## src/rtl/mips_mc_pkg.sv

```systemverilog
// Shared types and constants for the multi-cycle MIPS main control FSM.
// Optional addi support is selected by the MC_CTRL_ADDI_EN macro.
package mips_mc_pkg;

    localparam int unsigned STATE_W  = 4;
    localparam int unsigned OPCODE_W = 6;
    localparam int unsigned SEL_W    = 2;

    // ADDIEX/ADDIWB encodings are reserved even when addi support is not built.
    typedef enum logic [STATE_W-1:0] {
        S_FETCH  = 4'd0,
        S_DECODE = 4'd1,
        S_MEMADR = 4'd2,
        S_MEMRD  = 4'd3,
        S_MEMWR  = 4'd4,
        S_MEMWB  = 4'd5,
        S_EXEC   = 4'd6,
        S_ALUWB  = 4'd7,
        S_BRANCH = 4'd8,
        S_JUMP   = 4'd9,
        S_ADDIEX = 4'd10,
        S_ADDIWB = 4'd11
    } state_t;

    localparam logic [OPCODE_W-1:0] OP_RTYPE = 6'b000000;
    localparam logic [OPCODE_W-1:0] OP_LW    = 6'b100011;
    localparam logic [OPCODE_W-1:0] OP_SW    = 6'b101011;
    localparam logic [OPCODE_W-1:0] OP_BEQ   = 6'b000100;
    localparam logic [OPCODE_W-1:0] OP_J     = 6'b000010;
    localparam logic [OPCODE_W-1:0] OP_ADDI  = 6'b001000;

    localparam logic [SEL_W-1:0] ALUOP_ADD   = 2'b00;
    localparam logic [SEL_W-1:0] ALUOP_SUB   = 2'b01;
    localparam logic [SEL_W-1:0] ALUOP_FUNCT = 2'b10;

    localparam logic [SEL_W-1:0] SRCB_REGB    = 2'b00;
    localparam logic [SEL_W-1:0] SRCB_FOUR    = 2'b01;
    localparam logic [SEL_W-1:0] SRCB_IMM     = 2'b10;
    localparam logic [SEL_W-1:0] SRCB_IMM_SH2 = 2'b11;

    localparam logic [SEL_W-1:0] PCSRC_ALU    = 2'b00;
    localparam logic [SEL_W-1:0] PCSRC_ALUOUT = 2'b01;
    localparam logic [SEL_W-1:0] PCSRC_JUMP   = 2'b10;

    // Full datapath control word produced per state.
    typedef struct packed {
        logic             mem_req;
        logic             iord;
        logic             mem_write;
        logic             ir_write;
        logic             pc_write;
        logic             branch;
        logic [SEL_W-1:0] pc_src;
        logic             alu_src_a;
        logic [SEL_W-1:0] alu_src_b;
        logic [SEL_W-1:0] alu_op;
        logic             reg_dst;
        logic             mem_to_reg;
        logic             reg_write;
    } ctrl_t;

endpackage

```

## src/rtl/mc_ctrl_decode.sv

```systemverilog
// Combinational state-to-control-word decoder for the multi-cycle control FSM.
// ADDIEX/ADDIWB decode only exists when MC_CTRL_ADDI_EN is defined.
module mc_ctrl_decode
    import mips_mc_pkg::*;
(
    input  logic   [STATE_W-1:0] state,
    input  logic                 mem_ready,
    output ctrl_t                ctrl_c
);

    always_comb begin
        ctrl_c = '0;
        case (state_t'(state))
            S_FETCH: begin
                ctrl_c.mem_req   = 1'b1;
                ctrl_c.iord      = 1'b0;
                ctrl_c.alu_src_a = 1'b0;
                ctrl_c.alu_src_b = SRCB_FOUR;
                ctrl_c.alu_op    = ALUOP_ADD;
                ctrl_c.pc_src    = PCSRC_ALU;
                // IR and PC only advance on the cycle the fetch completes.
                ctrl_c.ir_write  = mem_ready;
                ctrl_c.pc_write  = mem_ready;
            end
            S_DECODE: begin
                ctrl_c.alu_src_a = 1'b0;
                ctrl_c.alu_src_b = SRCB_IMM_SH2;
                ctrl_c.alu_op    = ALUOP_ADD;
            end
            S_MEMADR: begin
                ctrl_c.alu_src_a = 1'b1;
                ctrl_c.alu_src_b = SRCB_IMM;
                ctrl_c.alu_op    = ALUOP_ADD;
            end
            S_MEMRD: begin
                ctrl_c.mem_req = 1'b1;
                ctrl_c.iord    = 1'b1;
            end
            S_MEMWR: begin
                ctrl_c.mem_req   = 1'b1;
                ctrl_c.iord      = 1'b1;
                ctrl_c.mem_write = 1'b1;
            end
            S_MEMWB: begin
                ctrl_c.reg_write  = 1'b1;
                ctrl_c.mem_to_reg = 1'b1;
                ctrl_c.reg_dst    = 1'b0;
            end
            S_EXEC: begin
                ctrl_c.alu_src_a = 1'b1;
                ctrl_c.alu_src_b = SRCB_REGB;
                ctrl_c.alu_op    = ALUOP_FUNCT;
            end
            S_ALUWB: begin
                ctrl_c.reg_write  = 1'b1;
                ctrl_c.reg_dst    = 1'b1;
                ctrl_c.mem_to_reg = 1'b0;
            end
            S_BRANCH: begin
                ctrl_c.alu_src_a = 1'b1;
                ctrl_c.alu_src_b = SRCB_REGB;
                ctrl_c.alu_op    = ALUOP_SUB;
                ctrl_c.pc_src    = PCSRC_ALUOUT;
                ctrl_c.branch    = 1'b1;
            end
            S_JUMP: begin
                ctrl_c.pc_src   = PCSRC_JUMP;
                ctrl_c.pc_write = 1'b1;
            end
`ifdef MC_CTRL_ADDI_EN
            S_ADDIEX: begin
                ctrl_c.alu_src_a = 1'b1;
                ctrl_c.alu_src_b = SRCB_IMM;
                ctrl_c.alu_op    = ALUOP_ADD;
            end
            S_ADDIWB: begin
                ctrl_c.reg_write  = 1'b1;
                ctrl_c.reg_dst    = 1'b0;
                ctrl_c.mem_to_reg = 1'b0;
            end
`endif
            default: ctrl_c = '0;
        endcase
    end

endmodule

```

## src/rtl/mips_mc_ctrl.sv

```systemverilog
// Multi-cycle MIPS main control FSM: state register, opcode dispatch and reset gating.
// Define MC_CTRL_ADDI_EN to build the addi path (ADDIEX/ADDIWB).
module mips_mc_ctrl
    import mips_mc_pkg::*;
(
    input  logic                clk,
    input  logic                rst,
    input  logic [OPCODE_W-1:0] opcode,
    input  logic                mem_ready,
    output logic                mem_req,
    output logic                iord,
    output logic                mem_write,
    output logic                ir_write,
    output logic                pc_write,
    output logic                branch,
    output logic [SEL_W-1:0]    pc_src,
    output logic                alu_src_a,
    output logic [SEL_W-1:0]    alu_src_b,
    output logic [SEL_W-1:0]    alu_op,
    output logic                reg_dst,
    output logic                mem_to_reg,
    output logic                reg_write,
    output logic                illegal_op,
    output logic [STATE_W-1:0]  state
);

    state_t state_q;
    state_t state_d;
    logic   illegal_c;
    ctrl_t  ctrl_c;
    ctrl_t  ctrl_g;

    always_ff @(posedge clk) begin
        if (rst) begin
            state_q <= S_FETCH;
        end else begin
            state_q <= state_d;
        end
    end

    // Next-state dispatch; opcode is only looked at in DECODE and MEMADR.
    always_comb begin
        state_d   = S_FETCH;
        illegal_c = 1'b0;
        case (state_q)
            S_FETCH:  state_d = mem_ready ? S_DECODE : S_FETCH;
            S_DECODE: begin
                case (opcode)
                    OP_RTYPE:     state_d = S_EXEC;
                    OP_LW, OP_SW: state_d = S_MEMADR;
                    OP_BEQ:       state_d = S_BRANCH;
                    OP_J:         state_d = S_JUMP;
`ifdef MC_CTRL_ADDI_EN
                    OP_ADDI:      state_d = S_ADDIEX;
`else
                    OP_ADDI: begin
                        state_d   = S_FETCH;
                        illegal_c = 1'b1;
                    end
`endif
                    default: begin
                        state_d   = S_FETCH;
                        illegal_c = 1'b1;
                    end
                endcase
            end
            S_MEMADR: begin
                if (opcode == OP_LW) begin
                    state_d = S_MEMRD;
                end else if (opcode == OP_SW) begin
                    state_d = S_MEMWR;
                end else begin
                    state_d = S_FETCH;
                end
            end
            S_MEMRD:  state_d = mem_ready ? S_MEMWB : S_MEMRD;
            S_MEMWR:  state_d = mem_ready ? S_FETCH : S_MEMWR;
            S_EXEC:   state_d = S_ALUWB;
`ifdef MC_CTRL_ADDI_EN
            S_ADDIEX: state_d = S_ADDIWB;
`endif
            default:  state_d = S_FETCH;
        endcase
    end

    mc_ctrl_decode u_decode (
        .state     (STATE_W'(state_q)),
        .mem_ready (mem_ready),
        .ctrl_c    (ctrl_c)
    );

    // Reset wins over everything so an aborted access never strobes a write.
    assign ctrl_g = rst ? '0 : ctrl_c;

    assign mem_req    = ctrl_g.mem_req;
    assign iord       = ctrl_g.iord;
    assign mem_write  = ctrl_g.mem_write;
    assign ir_write   = ctrl_g.ir_write;
    assign pc_write   = ctrl_g.pc_write;
    assign branch     = ctrl_g.branch;
    assign pc_src     = ctrl_g.pc_src;
    assign alu_src_a  = ctrl_g.alu_src_a;
    assign alu_src_b  = ctrl_g.alu_src_b;
    assign alu_op     = ctrl_g.alu_op;
    assign reg_dst    = ctrl_g.reg_dst;
    assign mem_to_reg = ctrl_g.mem_to_reg;
    assign reg_write  = ctrl_g.reg_write;
    assign illegal_op = illegal_c & ~rst;
    assign state      = rst ? STATE_W'(0) : STATE_W'(state_q);

endmodule

```

## config.mk

```make
export PLATFORM = asap7
export DESIGN_NAME = mips_mc_ctrl
export DESIGN_NICKNAME = d
export VERILOG_FILES = /design/src/rtl/mips_mc_pkg.sv /design/src/rtl/mc_ctrl_decode.sv /design/src/rtl/mips_mc_ctrl.sv
export SDC_FILE = /design/constraint.sdc
export NUM_CORES = 1
export LEC_CHECK = 0
export BUFFER_PORTS_ARGS = -buffer_cell BUFx2_ASAP7_75t_R
export CAP_MARGIN = 20
export CORE_MARGIN = 1
export CORE_UTILIZATION = 35
export CORNER = BC
export CTS_CLUSTER_SIZE = 20
export DETAILED_ROUTE_END_ITERATION = 16
export PLACE_DENSITY = 0.65
export SETUP_SLACK_MARGIN = 40.0
export SYNTH_ARGS = -nofsm -noshare
export SYNTH_HDL_FRONTEND = slang
export SYNTH_SLANG_ARGS = --single-unit
```

## constraint.sdc

```tcl
# times in ps, capacitances in fF
create_clock -name clk -period 135 [get_ports clk]
set_clock_uncertainty 5 [all_clocks]
set_input_delay 20.25 -clock clk [delete_from_list [all_inputs] [get_ports clk]]
set_output_delay 20.25 -clock clk [all_outputs]
set_load 1 [all_outputs]
```

* Word-level counts from Yosys, hierarchy flattened *
Index checks and enable logic that the tools add are counted.

word-level totals
  register bits = 4
  latch bits = 0
  RAM bits = 0
  ROM bits = 0
  input port bits = 9
  output and inout bits = 21
  word-level logic and storage cells = 40
  memories kept = 0

cells by class
  $add $sub $neg = 0
  multiply operators = 0
  div/mod/pow operators = 0
  magnitude comparators = 0
  eq/ne operators = 13
  shift operators = 0
  multiplexer cells = 19
  bitwise operators = 2
  reduce and logical (&&, ||, !) cells = 5

operators by type and width
  cell                count
  $pmux 5 s5          1
  $pmux 4 s6          1
  $eq 4x3->1 const B  4
  $mux 16             1
  $pmux 4 s4          1
  $eq 6x6->1 const B  2
  $mux 3              4
  $eq 4x2->1 const B  2
  $eq 4x4->1 const B  2
  $pmux 2 s2          2
  $eq 6x2->1 const B  1
  $eq 6x3->1 const B  1
  $logic_not 6->1     1
  $mux 1              6
  $pmux 3 s2          1
  $reduce_or 5->1     1
  $eq 4x1->1 const B  1
  $logic_not 4->1     1
  $mux 4              1
  $reduce_or 2->1     2
  $pmux 1 s2          1
  $and 1x1->1         1
  $not 1->1           1

* Logic depth before layout (Yosys ltp) *
Gate-level depths: netlist (run 1).

  depth after elaboration = 5
  gate-level depth with buffers = 5
  gate-level depth less buffers = 4

* Cells and area by module *
A second synthesis (run 1) with hierarchy kept.

unflattened totals
  cell total of the unflattened synthesis = 102
  area total of the unflattened synthesis = 9.958 µm²

by module, submodules not included
  module          instances  cells each  area an instance (µm²)  sequential area each (µm²)
  mips_mc_ctrl    1          69          6.853                   1.166
  mc_ctrl_decode  1          33          3.106                   0.000

* Worst setup path after synthesis (run 1) *
OpenSTA, ideal clock, no wires.

  path type = reg-to-reg
  from = register state_q[3]
  to = register state_q[2]
  library setup time = 15.1 ps
  data arrival time = 127.1 ps
  data required time = 114.9 ps
  path slack = -12.2 ps
  stages on the path, launching flop included = 5
  buffers on the path = 0
  clock period less this slack = 147.2 ps
  cells stage by stage = DFFHQNx1 > AND2x4 > AND3x4 > AND3x1 > OA31x2

on the way
  cells in the longest elaborated chain, start to end = 2
  elaborated cells on any way between the ends = 7
  those cells by class = eq/ne: 5; mux: 1; reduce/logical: 1

RTL lines
  element                                   line                text
  start: declaration                        mips_mc_ctrl.sv:27  state_t state_q;
  start signal: assignment                  mips_mc_ctrl.sv:37  state_q <= state_d;
  $eq 4x3->1, or another cell as far along  mips_mc_ctrl.sv:45  case (state_q)
  $pmux 4 s6 *                              mips_mc_ctrl.sv:45

Every way passes the cells marked *; elsewhere a longest branch is shown, timed or not.
A chain may end at the register's enable or synchronous reset.

* Final worst setup path (run 1) *
  from = register state_q[3]
  to = output pc_write

on the way
  cells in the longest elaborated chain, start to end = 3
  elaborated cells on any way between the ends = 4
  those cells by class = eq/ne: 1; mux: 2; reduce/logical: 1

RTL lines
  element                                               line                  text
  $eq 4x4->1 / $logic_not 4->1 (equally long branches)  mc_ctrl_decode.sv:13  case (state_t'(state))
  $pmux 1 s2 *                                          mc_ctrl_decode.sv:13
  $mux 16 *                                             mips_mc_ctrl.sv:93    assign ctrl_g = rst ? '0 : ctrl_c;
  end: declaration                                      mips_mc_ctrl.sv:14    output logic pc_write,

Marked as above.

==> out/summary.json, run 1 <==
{
  "status": {"value": "finished with violations"},
  "failed_checks": {"value": "setup timing"},
  "grt-ovfl-total": {"value": 0},
  "clk_latency": {"value": 26, "unit": "ps"},
  "clk_path_buf_depth": {"value": 2},
  "worst_r2r_endpoint": {"value": "state_q[1]"},
  "power.share.combinational": {"value": 38.4, "unit": "%"},
  "die_x": {"value": 6.87, "unit": "um"},
  "hold_start": {"value": "opcode[4]"},
  "crit_family": {"value": "simple AND/OR/NAND/NOR gates"},
  "min_path_cells": {"value": 4},
  "max_clock_freq": {"value": 5500, "unit": "MHz"},
  "synth.cells.most_frequent": {"value": "INVx1_ASAP7_75t_R, AND2x2_ASAP7_75t_R, AND3x1_ASAP7_75t_R"},
  "wl_per_cell": {"value": 1.61, "unit": "um"},
  "synth_top_cell_area_share": {"value": 14.0, "unit": "%"},
  "worstPathBufferInverterCount": {"value": 1},
  "timing.reg2reg.setup_slack": {"value": -30, "unit": "ps"},
  "overall_routed_net_length": {"value": 279, "unit": "um"},
  "seq_power_share": {"value": 27.4, "unit": "%"},
  "post_route_cells_drive_above_1_share": {"value": 77.0, "unit": "%"},
  "final_min_period_over_clock_period": {"value": 135, "unit": "%"},
  "initialDrtViolationCount": {"value": 23},
  "finalSetupViolCount": {"value": 25},
  "die_height": {"value": 6.87, "unit": "um"},
  "final-seq-area": {"value": 1.22, "unit": "um^2"},
  "vias_per_cell": {"value": 5.42},
  "end_kind": {"value": "primary output"},
  "biggest_area_consumer_among_synthesized_cells": {"value": "DFFHQNx1_ASAP7_75t_R"},
  "placement.setup.worst_slack": {"value": -23.1, "unit": "ps"},
  "io_pins": {"value": 30},
  "maximum_number_of_pins_on_one_net_before_global_route_repair": {"value": 7},
  "slew_viol_final": {"value": 0},
  "worst_pin_slew": {"value": 35.7, "unit": "ps"},
  "post-route-min-period": {"value": 182, "unit": "ps"},
  "core_area": {"value": 22.1, "unit": "um^2"},
  "firstDrtPassIters": {"value": 2},
  "power_density": {"value": 10700, "unit": "nW/um^2"},
  "syn_nets": {"value": 85},
  "track_usage": {"value": 6.98, "unit": "%"},
  "crit_path_max_fanout": {"value": 4},
  "clock_tree_from_tritoncts": {"value": "done"},
  "flow.area_growth_from_synthesis": {"value": 96.7, "unit": "%"},
  "finalWeightedCongestion": {"value": 0.493},
  "syn-mean-instance-area": {"value": 0.109, "unit": "um^2"},
  "critical_path.max_stage_delay": {"value": 47, "unit": "ps"},
  "n_antenna_cell": {"value": 0},
  "critPathKind": {"value": "reg2out"},
  "ys_seq_area_share": {"value": 14.0, "unit": "%"},
  "setup_tns": {"value": -823, "unit": "ps"},
  "max-slew-margin-rel": {"value": 88.9, "unit": "%"},
  "path_common_cell": {"value": "AND2x4_ASAP7_75t_R"},
  "timing.critical_path.from_type": {"value": "register"},
  "critPathLaunch": {"value": "state_q[3]"},
  "root_buffer": {"value": "BUFx2_ASAP7_75t_R"},
  "largest_reg_flops": {"value": 4},
  "synth_cell_type_count": {"value": 25},
  "crit_chain": {"value": "AND2x4 -> AND2x4 -> AND3x4 -> OR2x2 -> BUFx3"},
  "cts.sink_count": {"value": 4},
  "switching_power": {"value": 51.0, "unit": "uW"},
  "cts.reportedPaths.clkPinSlew": {"value": 9, "unit": "ps"},
  "rows": {"value": 17},
  "switching_share": {"value": 29.1, "unit": "%"},
  "routed-via-count": {"value": 938},
  "hpwl": {"value": 188, "unit": "um"},
  "rr_startpoint": {"value": "state_q[0]"},
  "detail_route.drc_violations": {"value": 0},
  "fin_worst_hold_slack": {"value": 26.3, "unit": "ps"},
  "reg2regPathDepth": {"value": 5},
  "rsz0062_at_grt": {"value": "true"},
  "setup_ws": {"value": -46.9, "unit": "ps"},
  "worst-endpoint-arrival": {"value": 157, "unit": "ps"},
  "synthCells": {"value": 76},
  "top_regs": {"value": "state_q (4)"},
  "worstHoldPathType": {"value": "in2reg"},
  "filler_cell_count": {"value": 128},
  "initial_utilization": {"value": 37.7, "unit": "%"},
  "syn-cell-area": {"value": 8.31, "unit": "um^2"},
  "ys_dominant_reg_cell": {"value": "DFFHQNx1_ASAP7_75t_R"},
  "first_global_vias": {"value": 955},
  "critical-path-slowest-cell": {"value": "DFFHQNx2_ASAP7_75t_R"},
  "register_with_the_highest_flop_count": {"value": "state_q"},
  "async_reset_ff_share": {"value": 0, "unit": "%"},
  "postRouteAntennaNets": {"value": 0},
  "max-cap-violations": {"value": 0},
  "placement.io_buffers": {"value": 29},
  "die_area": {"value": 47.2, "unit": "um^2"},
  "most_frequent_cell_after_synthesis": {"value": "INVx1_ASAP7_75t_R"},
  "yosys_warnings": {"value": 1},
  "ys_top_cells_by_area": {"value": "DFFHQNx1_ASAP7_75t_R, AND2x2_ASAP7_75t_R, AND3x1_ASAP7_75t_R, INVx1_ASAP7_75t_R, BUFx6f_ASAP7_75t_R"},
  "leakage_power_of_the_design": {"value": 14.8, "unit": "nW"},
  "cts_buffers": {"value": 3},
  "pwr-share-clk": {"value": 34.2, "unit": "%"},
  "grt_pass1_wl": {"value": 426, "unit": "um"},
  "power.internal": {"value": 124, "unit": "uW"},
  "footprint_of_the_multi_input_gates": {"value": 6.62, "unit": "um^2"},
  "synth.ff_latch_count": {"value": 4},
  "min_to": {"value": "state_q[3]"},
  "critical_path_required": {"value": 110, "unit": "ps"},
  "power": {"value": 175, "unit": "uW"},
  "final_net_count": {"value": 149},
  "hold_viol_final": {"value": 0},
  "power.ir.vdd_worst": {"value": 5.19, "unit": "mV"},
  "cts_htree_levels": {"value": 1}
}
-- metal layers --
layer / share of wire (%) / track usage (%) / wire length (um)
M2: 35 / 14.0 / 97
M3: 53 / 15.1 / 149
M4: 6.8 / 1.29 / 19
M5: 4.3 / 3.15 / 12
M6: 0 / 0 / 0
M7: 0 / 0 / 0
-- cell families (layout without fill, tap and decap cells) --
family / Yosys count / after routing / share of synthesized area [%]
simple gates: 37 / 37 / 47.9
xor+xnor: 1 / 1 / 2.11
buf+inv: 20 / 83 / 16.0
compound gates: 14 / 14 / 20.0
flops: 4 / 4 / 14.0
-- final cells by class --
class | instances | area share, %
Multi-Input combinational cell | 52 | 40.5
Timing Repair Buffer | 65 | 39.9
Sequential cell | 4 | 7.49
Tap cell | 34 | 6.07
Inverter | 14 | 4.28
Clock buffer | 4 | 1.78
-- how the worst max path moves through the flow --
| stage | cells after the start | endpoint |
|---|---|---|
| floorplan | 5 | state_q[2] |
| global placement | 5 | pc_write |
| detailed placement | 5 | pc_write |
| CTS | 5 | pc_write |
| global route | 5 | pc_write |
| finish | 5 | pc_write |
-- through the flow --
stage | instance area (um^2) | util, % | std cells
after CTS | 15.5 | 70.4 | 170
after global routing | 16.3 | 74.1 | 173
final | 16.3 | 74.1 | 173
after floorplan | 8.38 | - | 76
after detailed placement | 12.6 | 57.2 | 153
after global placement | 12.6 | 57.2 | 153
-- worst reg2reg max path: cells and delay by family (launching register included) --
family / cells / stage delay (ps)
AND/OR/NAND/NOR: 1 / 31
buffers and inverters: 2 / 34
flip-flops: 1 / 51
AO/OA/AOI/OAI: 2 / 35
-- timing repair --
action,4_1_cts,5_1_grt
pin swaps,11,6
resized for setup,40,11
hold buffers,0,0
setup buffers,13,3
endpoints found under the setup margin,25,25
-- power by group through the flow --
| stage | clock, mW | combinational, mW | sequential, mW |
|---|---|---|---|
| global placement | 0 | 0.0558 | 0.0486 |
| floorplan | 0 | 0.0327 | 0.0473 |
| detailed placement | 0 | 0.0563 | 0.0485 |
| CTS | 0.0588 | 0.0657 | 0.0478 |
| global route | 0.0621 | 0.0694 | 0.0480 |
| finish | 0.0600 | 0.0673 | 0.0480 |
-- cell usage in the layout, fill, tap and decap left out, types with 2 or more instances in the layout --
cell                  synthesis  routed
AND5x2_ASAP7_75t_R            1       2
BUFx2_ASAP7_75t_R             2      15
BUFx3_ASAP7_75t_R             1      37
AND2x4_ASAP7_75t_R            2       6
AND3x1_ASAP7_75t_R            8       7
DFFHQNx2_ASAP7_75t_R          0       4
NOR2x1_ASAP7_75t_R            5       2
OA211x2_ASAP7_75t_R           2       2
INVx1_ASAP7_75t_R            11      10
AND2x2_ASAP7_75t_R            8       4
AO21x1_ASAP7_75t_R            4       4
NOR2x2_ASAP7_75t_R            0       3
INVx2_ASAP7_75t_R             3       3
OA21x2_ASAP7_75t_R            4       4
OA31x2_ASAP7_75t_R            2       2
BUFx6f_ASAP7_75t_R            3      17
AND3x4_ASAP7_75t_R            2       4
OR5x1_ASAP7_75t_R             3       3
OR2x2_ASAP7_75t_R             2       2
No activity file was read; power rests on OpenSTA's default activity.
==> inputs of run 2 (changes only) <==
--- a/config.mk
+++ b/config.mk
@@ -17,3 +17,4 @@
 export SYNTH_ARGS = -nofsm -noshare
 export SYNTH_HDL_FRONTEND = slang
 export SYNTH_SLANG_ARGS = --single-unit
+export TNS_END_PERCENT = 20
==> run 2 against run 1 <==
  * The flow still finishes with violations (setup timing)
  * Non-clock buffer count decreased by 14
  * Register-to-register slack improved by 6 ps
  * Fmax increased by 1.1%
  * Count of clock-buffer cells in the layout unchanged
  * Core utilization decreased by 12 points
  * Clock power decreased by 3%
  * Cell area decreased by 16%
==> out/summary.json, run 2 (synthesis gave the netlist of run 1 again) <==
{
  "clk_latency": {"value": 26, "unit": "ps"},
  "rr_startpoint": {"value": "state_q[3]"},
  "core_area": {"value": 22.1, "unit": "um^2"},
  "max_clock_freq": {"value": 5560, "unit": "MHz"},
  "vias_per_cell": {"value": 5.40},
  "power_density": {"value": 12200, "unit": "nW/um^2"},
  "flow.area_growth_from_synthesis": {"value": 64.7, "unit": "%"},
  "hpwl": {"value": 179, "unit": "um"},
  "die_x": {"value": 6.87, "unit": "um"},
  "track_usage": {"value": 5.44, "unit": "%"},
  "critical_path.max_stage_delay": {"value": 47, "unit": "ps"},
  "cts.sink_count": {"value": 4},
  "timing.reg2reg.setup_slack": {"value": -24, "unit": "ps"},
  "top_regs": {"value": "state_q (4)"},
  "final_net_count": {"value": 135},
  "root_buffer": {"value": "BUFx2_ASAP7_75t_R"},
  "n_antenna_cell": {"value": 0},
  "worst_pin_slew": {"value": 34.1, "unit": "ps"},
  "firstDrtPassIters": {"value": 2},
  "timing.critical_path.from_type": {"value": "register"},
  "maximum_number_of_pins_on_one_net_before_global_route_repair": {"value": 8},
  "io_pins": {"value": 30},
  "critical-path-slowest-cell": {"value": "DFFHQNx2_ASAP7_75t_R"},
  "design_area": {"value": 13.7, "unit": "um^2"},
  "cts_htree_levels": {"value": 1},
  "min_path_cells": {"value": 4},
  "initialDrtViolationCount": {"value": 19},
  "clk_path_buf_depth": {"value": 2},
  "postLayoutCoreUtil": {"value": 62.1, "unit": "%"},
  "die_height": {"value": 6.87, "unit": "um"},
  "first_global_vias": {"value": 874},
  "failed_checks": {"value": "setup timing"},
  "placement.setup.worst_slack": {"value": -20.1, "unit": "ps"},
  "register_with_the_highest_flop_count": {"value": "state_q"},
  "clock_tree_from_tritoncts": {"value": "done"},
  "postRouteAntennaNets": {"value": 0},
  "finalSetupViolCount": {"value": 25},
  "cts_buffers": {"value": 3},
  "post-route-min-period": {"value": 180, "unit": "ps"},
  "worst-endpoint-arrival": {"value": 155, "unit": "ps"},
  "end_kind": {"value": "primary output"},
  "power": {"value": 167, "unit": "uW"},
  "layout_commonest_cell": {"value": "BUFx3_ASAP7_75t_R"},
  "reg2regPathDepth": {"value": 6},
  "hold_viol_final": {"value": 0},
  "setup_ws": {"value": -44.9, "unit": "ps"},
  "slew_viol_final": {"value": 0},
  "dpl-instance-area": {"value": 12.5, "unit": "um^2"},
  "worstPathBufferInverterCount": {"value": 1},
  "routed-via-count": {"value": 858},
  "max-slew-margin-rel": {"value": 89.4, "unit": "%"},
  "placement.io_buffers": {"value": 29},
  "path_common_cell": {"value": "AND2x4_ASAP7_75t_R"},
  "die_area": {"value": 47.2, "unit": "um^2"},
  "cts.reportedPaths.clkPinSlew": {"value": 9, "unit": "ps"},
  "final_min_period_over_clock_period": {"value": 133, "unit": "%"},
  "max-cap-violations": {"value": 0},
  "min_to": {"value": "state_q[1]"},
  "rows": {"value": 17},
  "most-common-layout-cells": {"value": "BUFx3_ASAP7_75t_R, BUFx2_ASAP7_75t_R, INVx1_ASAP7_75t_R"},
  "grt-ovfl-total": {"value": 0},
  "crit_chain": {"value": "AND2x4 -> AND2x4 -> AND3x4 -> OR2x2 -> BUFx3"},
  "critPathKind": {"value": "reg2out"},
  "detail_route.drc_violations": {"value": 0},
  "worst_r2r_endpoint": {"value": "state_q[1]"},
  "post_route_cells_drive_above_1_share": {"value": 72.8, "unit": "%"},
  "fin_worst_hold_slack": {"value": 30.8, "unit": "ps"},
  "status": {"value": "finished with violations"},
  "crit_path_max_fanout": {"value": 4},
  "initial_utilization": {"value": 37.7, "unit": "%"},
  "overall_routed_net_length": {"value": 210, "unit": "um"},
  "hold_start": {"value": "mem_ready"},
  "power.ir.vdd_worst": {"value": 4.50, "unit": "mV"},
  "wl_per_cell": {"value": 1.32, "unit": "um"},
  "grt_pass1_wl": {"value": 344, "unit": "um"},
  "critical_path_required": {"value": 110, "unit": "ps"},
  "leakage_power_of_the_design": {"value": 10.6, "unit": "nW"},
  "largest_reg_flops": {"value": 4},
  "crit_family": {"value": "simple AND/OR/NAND/NOR gates"},
  "rsz0062_at_grt": {"value": "true"},
  "finalWeightedCongestion": {"value": 0.505},
  "worstHoldPathType": {"value": "in2reg"}
}
-- run 2: report_power, final --
group,internal [mW],switching (mW)
clock,0.0387,0.0197
sequential,0.0463,0.00160
combinational,0.0354,0.0252
-- run 2: worst max-delay path by stage --
stage,startpoint,to,slack [ps],depth (start not counted)
after floorplan,state_q[2],state_q[2],-9,5
after global placement,state_q[0],state_q[1],-19,4
after detailed placement,state_q[0],state_q[1],-20,4
after CTS,state_q[3],pc_write,-45,5
after global routing,state_q[0],pc_write,-49,5
final,state_q[3],pc_write,-45,5
-- run 2: metal layers --
metal,global-route usage [%],wire [um],up-vias
M6,0,0,0
M4,1.97,17,16
M1,-,-,357
M7,0,0,-
M5,1.58,6,0
M3,11.8,105,57
M2,10.8,81,428
-- run 2: what timing repair did --
| item | in CTS | in global routing |
|---|---|---|
| hold buffers | 0 | 0 |
| endpoints found under the setup margin | 25 | 25 |
| pin swaps | 7 | 2 |
| gates resized for setup | 16 | 3 |
| setup buffers | 1 | 2 |
-- run 2: stage by stage --
step	std cells	TNS (ps)
final	159	-659
after global routing	159	-748
after CTS	157	-656
after detailed placement	152	-231
after global placement	152	-202
after floorplan	76	-34.9
-- run 2: layout make-up --
cell class | instances | area (um^2)
clock buffer | 4 | 0.292
fill | 150 | 8.37
timing repair buffer | 51 | 4.33
sequential | 4 | 1.21
inverter | 14 | 0.685
tap | 34 | 0.991
multi-input combinational | 52 | 6.18
-- run 2: worst min-delay path: stages --
cell and delay, ps:
BUFx2_ASAP7_75t_R 13, INVx1_ASAP7_75t_R 7, AND3x1_ASAP7_75t_R 12, OA31x2_ASAP7_75t_R 16
==> inputs of run 3 (changes only) <==
--- a/config.mk
+++ b/config.mk
@@ -5,6 +5,7 @@
 export SDC_FILE = /design/constraint.sdc
 export NUM_CORES = 1
 export LEC_CHECK = 0
+export ABC_AREA = 1
 export BUFFER_PORTS_ARGS = -buffer_cell BUFx2_ASAP7_75t_R
 export CAP_MARGIN = 20
 export CORE_MARGIN = 1
@@ -12,7 +13,6 @@
 export CORNER = BC
 export CTS_CLUSTER_SIZE = 20
 export DETAILED_ROUTE_END_ITERATION = 16
-export PLACE_DENSITY = 0.65
 export SETUP_SLACK_MARGIN = 40.0
 export SYNTH_ARGS = -nofsm -noshare
 export SYNTH_HDL_FRONTEND = slang
==> run 3 against run 2 <==
  * The run still ends with setup timing unresolved
  * First-iteration DRC count decreased by 95%
  * Synthesized area increased by 20%
  * Critical path depth increased by 2
  * Worst setup slack got worse by 11 ps
  * Sequential cell count unchanged
  * Sequential share of layout area decreased by 1.7 points
  * Routed wire length decreased by 3.3%
  * Clock power about the same
  * Fmax decreased by 5.6%
  * Largest power group unchanged
==> out/summary.json, run 3 <==
{
  "status": {"value": "finished with violations"},
  "failed_checks": {"value": "setup timing"},
  "io_pins": {"value": 30},
  "rsz0062_at_grt": {"value": "true"},
  "wl_m3": {"value": 98, "unit": "um"},
  "worstHoldPathType": {"value": "in2reg"},
  "ys_dominant_reg_cell": {"value": "DFFHQNx1_ASAP7_75t_R"},
  "syn-cell-area": {"value": 9.96, "unit": "um^2"},
  "fin_worst_hold_slack": {"value": 18.0, "unit": "ps"},
  "final-seq-area": {"value": 1.21, "unit": "um^2"},
  "setup_ws": {"value": -55.6, "unit": "ps"},
  "worst_pin_slew": {"value": 29.8, "unit": "ps"},
  "max-cap-violations": {"value": 0},
  "hpwl": {"value": 193, "unit": "um"},
  "flow.area_growth_from_synthesis": {"value": 70.9, "unit": "%"},
  "vias_per_cell": {"value": 4.71},
  "register_with_the_highest_flop_count": {"value": "state_q"},
  "max_clock_freq": {"value": 5250, "unit": "MHz"},
  "initialDrtViolationCount": {"value": 1},
  "initial_utilization": {"value": 36.7, "unit": "%"},
  "post-route-min-period": {"value": 191, "unit": "ps"},
  "routed-via-count": {"value": 941},
  "ys_top_cells_by_area": {"value": "NOR2x1_ASAP7_75t_R, DFFHQNx1_ASAP7_75t_R, NAND2x1_ASAP7_75t_R, NAND2x2_ASAP7_75t_R, NOR2x2_ASAP7_75t_R"},
  "timing.critical_path.from_type": {"value": "register"},
  "most_frequent_cell_after_synthesis": {"value": "NOR2x1_ASAP7_75t_R"},
  "clk_path_buf_depth": {"value": 2},
  "die_area": {"value": 53.8, "unit": "um^2"},
  "final_min_period_over_clock_period": {"value": 141, "unit": "%"},
  "clock_tree_from_tritoncts": {"value": "done"},
  "cts.reportedPaths.clkPinSlew": {"value": 8, "unit": "ps"},
  "grt-ovfl-total": {"value": 0},
  "end_kind": {"value": "primary output"},
  "post_route_cells_drive_above_1_share": {"value": 63.0, "unit": "%"},
  "yosys_warnings": {"value": 1},
  "cts.sink_count": {"value": 4},
  "detail_route.drc_violations": {"value": 0},
  "footprint_of_the_multi_input_gates": {"value": 7.87, "unit": "um^2"},
  "leakage_power_of_the_design": {"value": 13.3, "unit": "nW"},
  "n_antenna_cell": {"value": 0},
  "first_global_vias": {"value": 1003},
  "finalWeightedCongestion": {"value": 0.471},
  "postRouteAntennaNets": {"value": 0},
  "power_density": {"value": 11700, "unit": "nW/um^2"},
  "clk_latency": {"value": 26, "unit": "ps"},
  "hold_viol_final": {"value": 0},
  "most-common-layout-cells": {"value": "BUFx3_ASAP7_75t_R, BUFx2_ASAP7_75t_R, NOR2x1_ASAP7_75t_R"},
  "wl_m2": {"value": 69, "unit": "um"},
  "synthCells": {"value": 96},
  "max-slew-margin-rel": {"value": 90.7, "unit": "%"},
  "power.ir.vdd_worst": {"value": 5.47, "unit": "mV"},
  "async_reset_ff_share": {"value": 0, "unit": "%"},
  "grt_pass1_wl": {"value": 380, "unit": "um"},
  "die_height": {"value": 7.33, "unit": "um"},
  "overall_routed_net_length": {"value": 203, "unit": "um"},
  "critical-path-slowest-cell": {"value": "DFFHQNx2_ASAP7_75t_R"},
  "ys_seq_area_share": {"value": 11.7, "unit": "%"},
  "filler_cell_count": {"value": 157},
  "placement.io_buffers": {"value": 29},
  "routed-wl-m4": {"value": 24, "unit": "um"},
  "cts_hold_repair.buffers": {"value": 0},
  "root_buffer": {"value": "BUFx2_ASAP7_75t_R"},
  "final_net_count": {"value": 172},
  "placement.setup.worst_slack": {"value": -30.9, "unit": "ps"},
  "firstDrtPassIters": {"value": 2},
  "top_regs": {"value": "state_q (4)"},
  "core_area": {"value": 27.1, "unit": "um^2"},
  "worst-endpoint-arrival": {"value": 165, "unit": "ps"},
  "layout_commonest_cell": {"value": "BUFx3_ASAP7_75t_R"},
  "biggest_area_consumer_among_synthesized_cells": {"value": "NOR2x1_ASAP7_75t_R"},
  "maximum_number_of_pins_on_one_net_before_global_route_repair": {"value": 7},
  "syn-mean-instance-area": {"value": 0.104, "unit": "um^2"},
  "rows": {"value": 19},
  "synth_cell_type_count": {"value": 24},
  "critical_path_required": {"value": 110, "unit": "ps"},
  "syn_nets": {"value": 105},
  "cts_htree_levels": {"value": 1},
  "track_usage": {"value": 5.54, "unit": "%"},
  "setup_tns": {"value": -839, "unit": "ps"},
  "wl_per_cell": {"value": 1.02, "unit": "um"},
  "synth_top_cell_area_share": {"value": 19.3, "unit": "%"},
  "finalSetupViolCount": {"value": 25},
  "synth.cells.most_frequent": {"value": "NOR2x1_ASAP7_75t_R, INVx1_ASAP7_75t_R, NAND2x1_ASAP7_75t_R"},
  "slew_viol_final": {"value": 0},
  "crit_path_max_fanout": {"value": 5},
  "crit_chain": {"value": "NAND2x2 -> INVx5 -> NAND2x2 -> AO21x1 -> INVx2 -> AO21x2 -> BUFx3"},
  "critical_path.max_stage_delay": {"value": 51, "unit": "ps"},
  "die_x": {"value": 7.33, "unit": "um"},
  "largest_reg_flops": {"value": 4},
  "cts_buffers": {"value": 3},
  "path_common_cell": {"value": "NAND2x2_ASAP7_75t_R"},
  "synth.ff_latch_count": {"value": 4},
  "critPathKind": {"value": "reg2out"}
}
run 3: changes by cell type in the layout (fill, tap and decap cells not counted), moves of 4 or more:
cell	delta
NAND2x1_ASAP7_75t_R	+10
OAI21x1_ASAP7_75t_R	+4
NAND2x2_ASAP7_75t_R	+5
AOI21x1_ASAP7_75t_R	+4
NOR2x1_ASAP7_75t_R	+15
BUFx3_ASAP7_75t_R	+12
NOR2x2_ASAP7_75t_R	+7
run 3: metal layers:
layer,vias up,track usage [%],share of wire [%]
M7,-,0,0
M6,0,0,0
M5,0,2.96,5.4
M4,12,1.85,12
M3,37,11.7,48
M2,468,10.5,34
M1,424,-,-
run 3: layout make-up:
| class | instances | area share (%) |
|---|---|---|
| Tap cell | 38 | 6.51 |
| Sequential cell | 4 | 7.11 |
| Timing Repair Buffer | 66 | 33.8 |
| Clock buffer | 4 | 1.71 |
| Inverter | 15 | 4.63 |
| Multi-Input combinational cell | 73 | 46.3 |
run 3: report_power, final:
part	switching (mW)	internal [mW]
Sequential	0.00274	0.0472
Combinational	0.0428	0.0473
Clock	0.0196	0.0386
run 3: cell families (layout without fill, tap and decap cells):
family / Yosys count / after routing / synth area share, %
flip-flops: 4 / 4 / 11.7
buffers and inverters: 19 / 85 / 11.7
AND/OR/NAND/NOR: 60 / 60 / 62.2
AO/OA/AOI/OAI: 13 / 13 / 14.3
run 3: final timing paths:
| kind | from | to | slack [ps] | cells after the start |
|---|---|---|---|---|
| worst max-delay path | state_q[2] | mem_req | -56 | 7 |
| worst min-delay path | mem_ready | state_q[1] | 18 | 4 |
| worst max register to register | state_q[2] | state_q[1] | -28 | 7 |
| worst min register to register | state_q[0] | state_q[1] | 68 | 3 |
run 3: metrics by stage:
stage	power (mW)	cells	cell area, um^2	utilization [%]
floorplan	0.0962	96	10.0	-
global placement	0.135	193	15.9	58.7
detailed placement	0.135	193	15.9	58.7
CTS	0.199	199	16.9	62.4
global route	0.205	200	17.0	62.7
finish	0.198	200	17.0	62.7
run 3: timing repair:
action | in CTS | in global routing
setup endpoints to repair | 25 | 25
resized for setup | 16 | 0
hold endpoints to repair | 0 | 0
setup buffers | 2 | 1
pin swaps | 7 | 1
run 3: worst max-delay path: cells and delay by family, from the launching register on:
family / cells / cell delay, ps
and+or+nand+nor: 2 / 27
buffers and inverters: 3 / 27
DFF: 1 / 51
AOI/OAI and AO/OA: 2 / 33
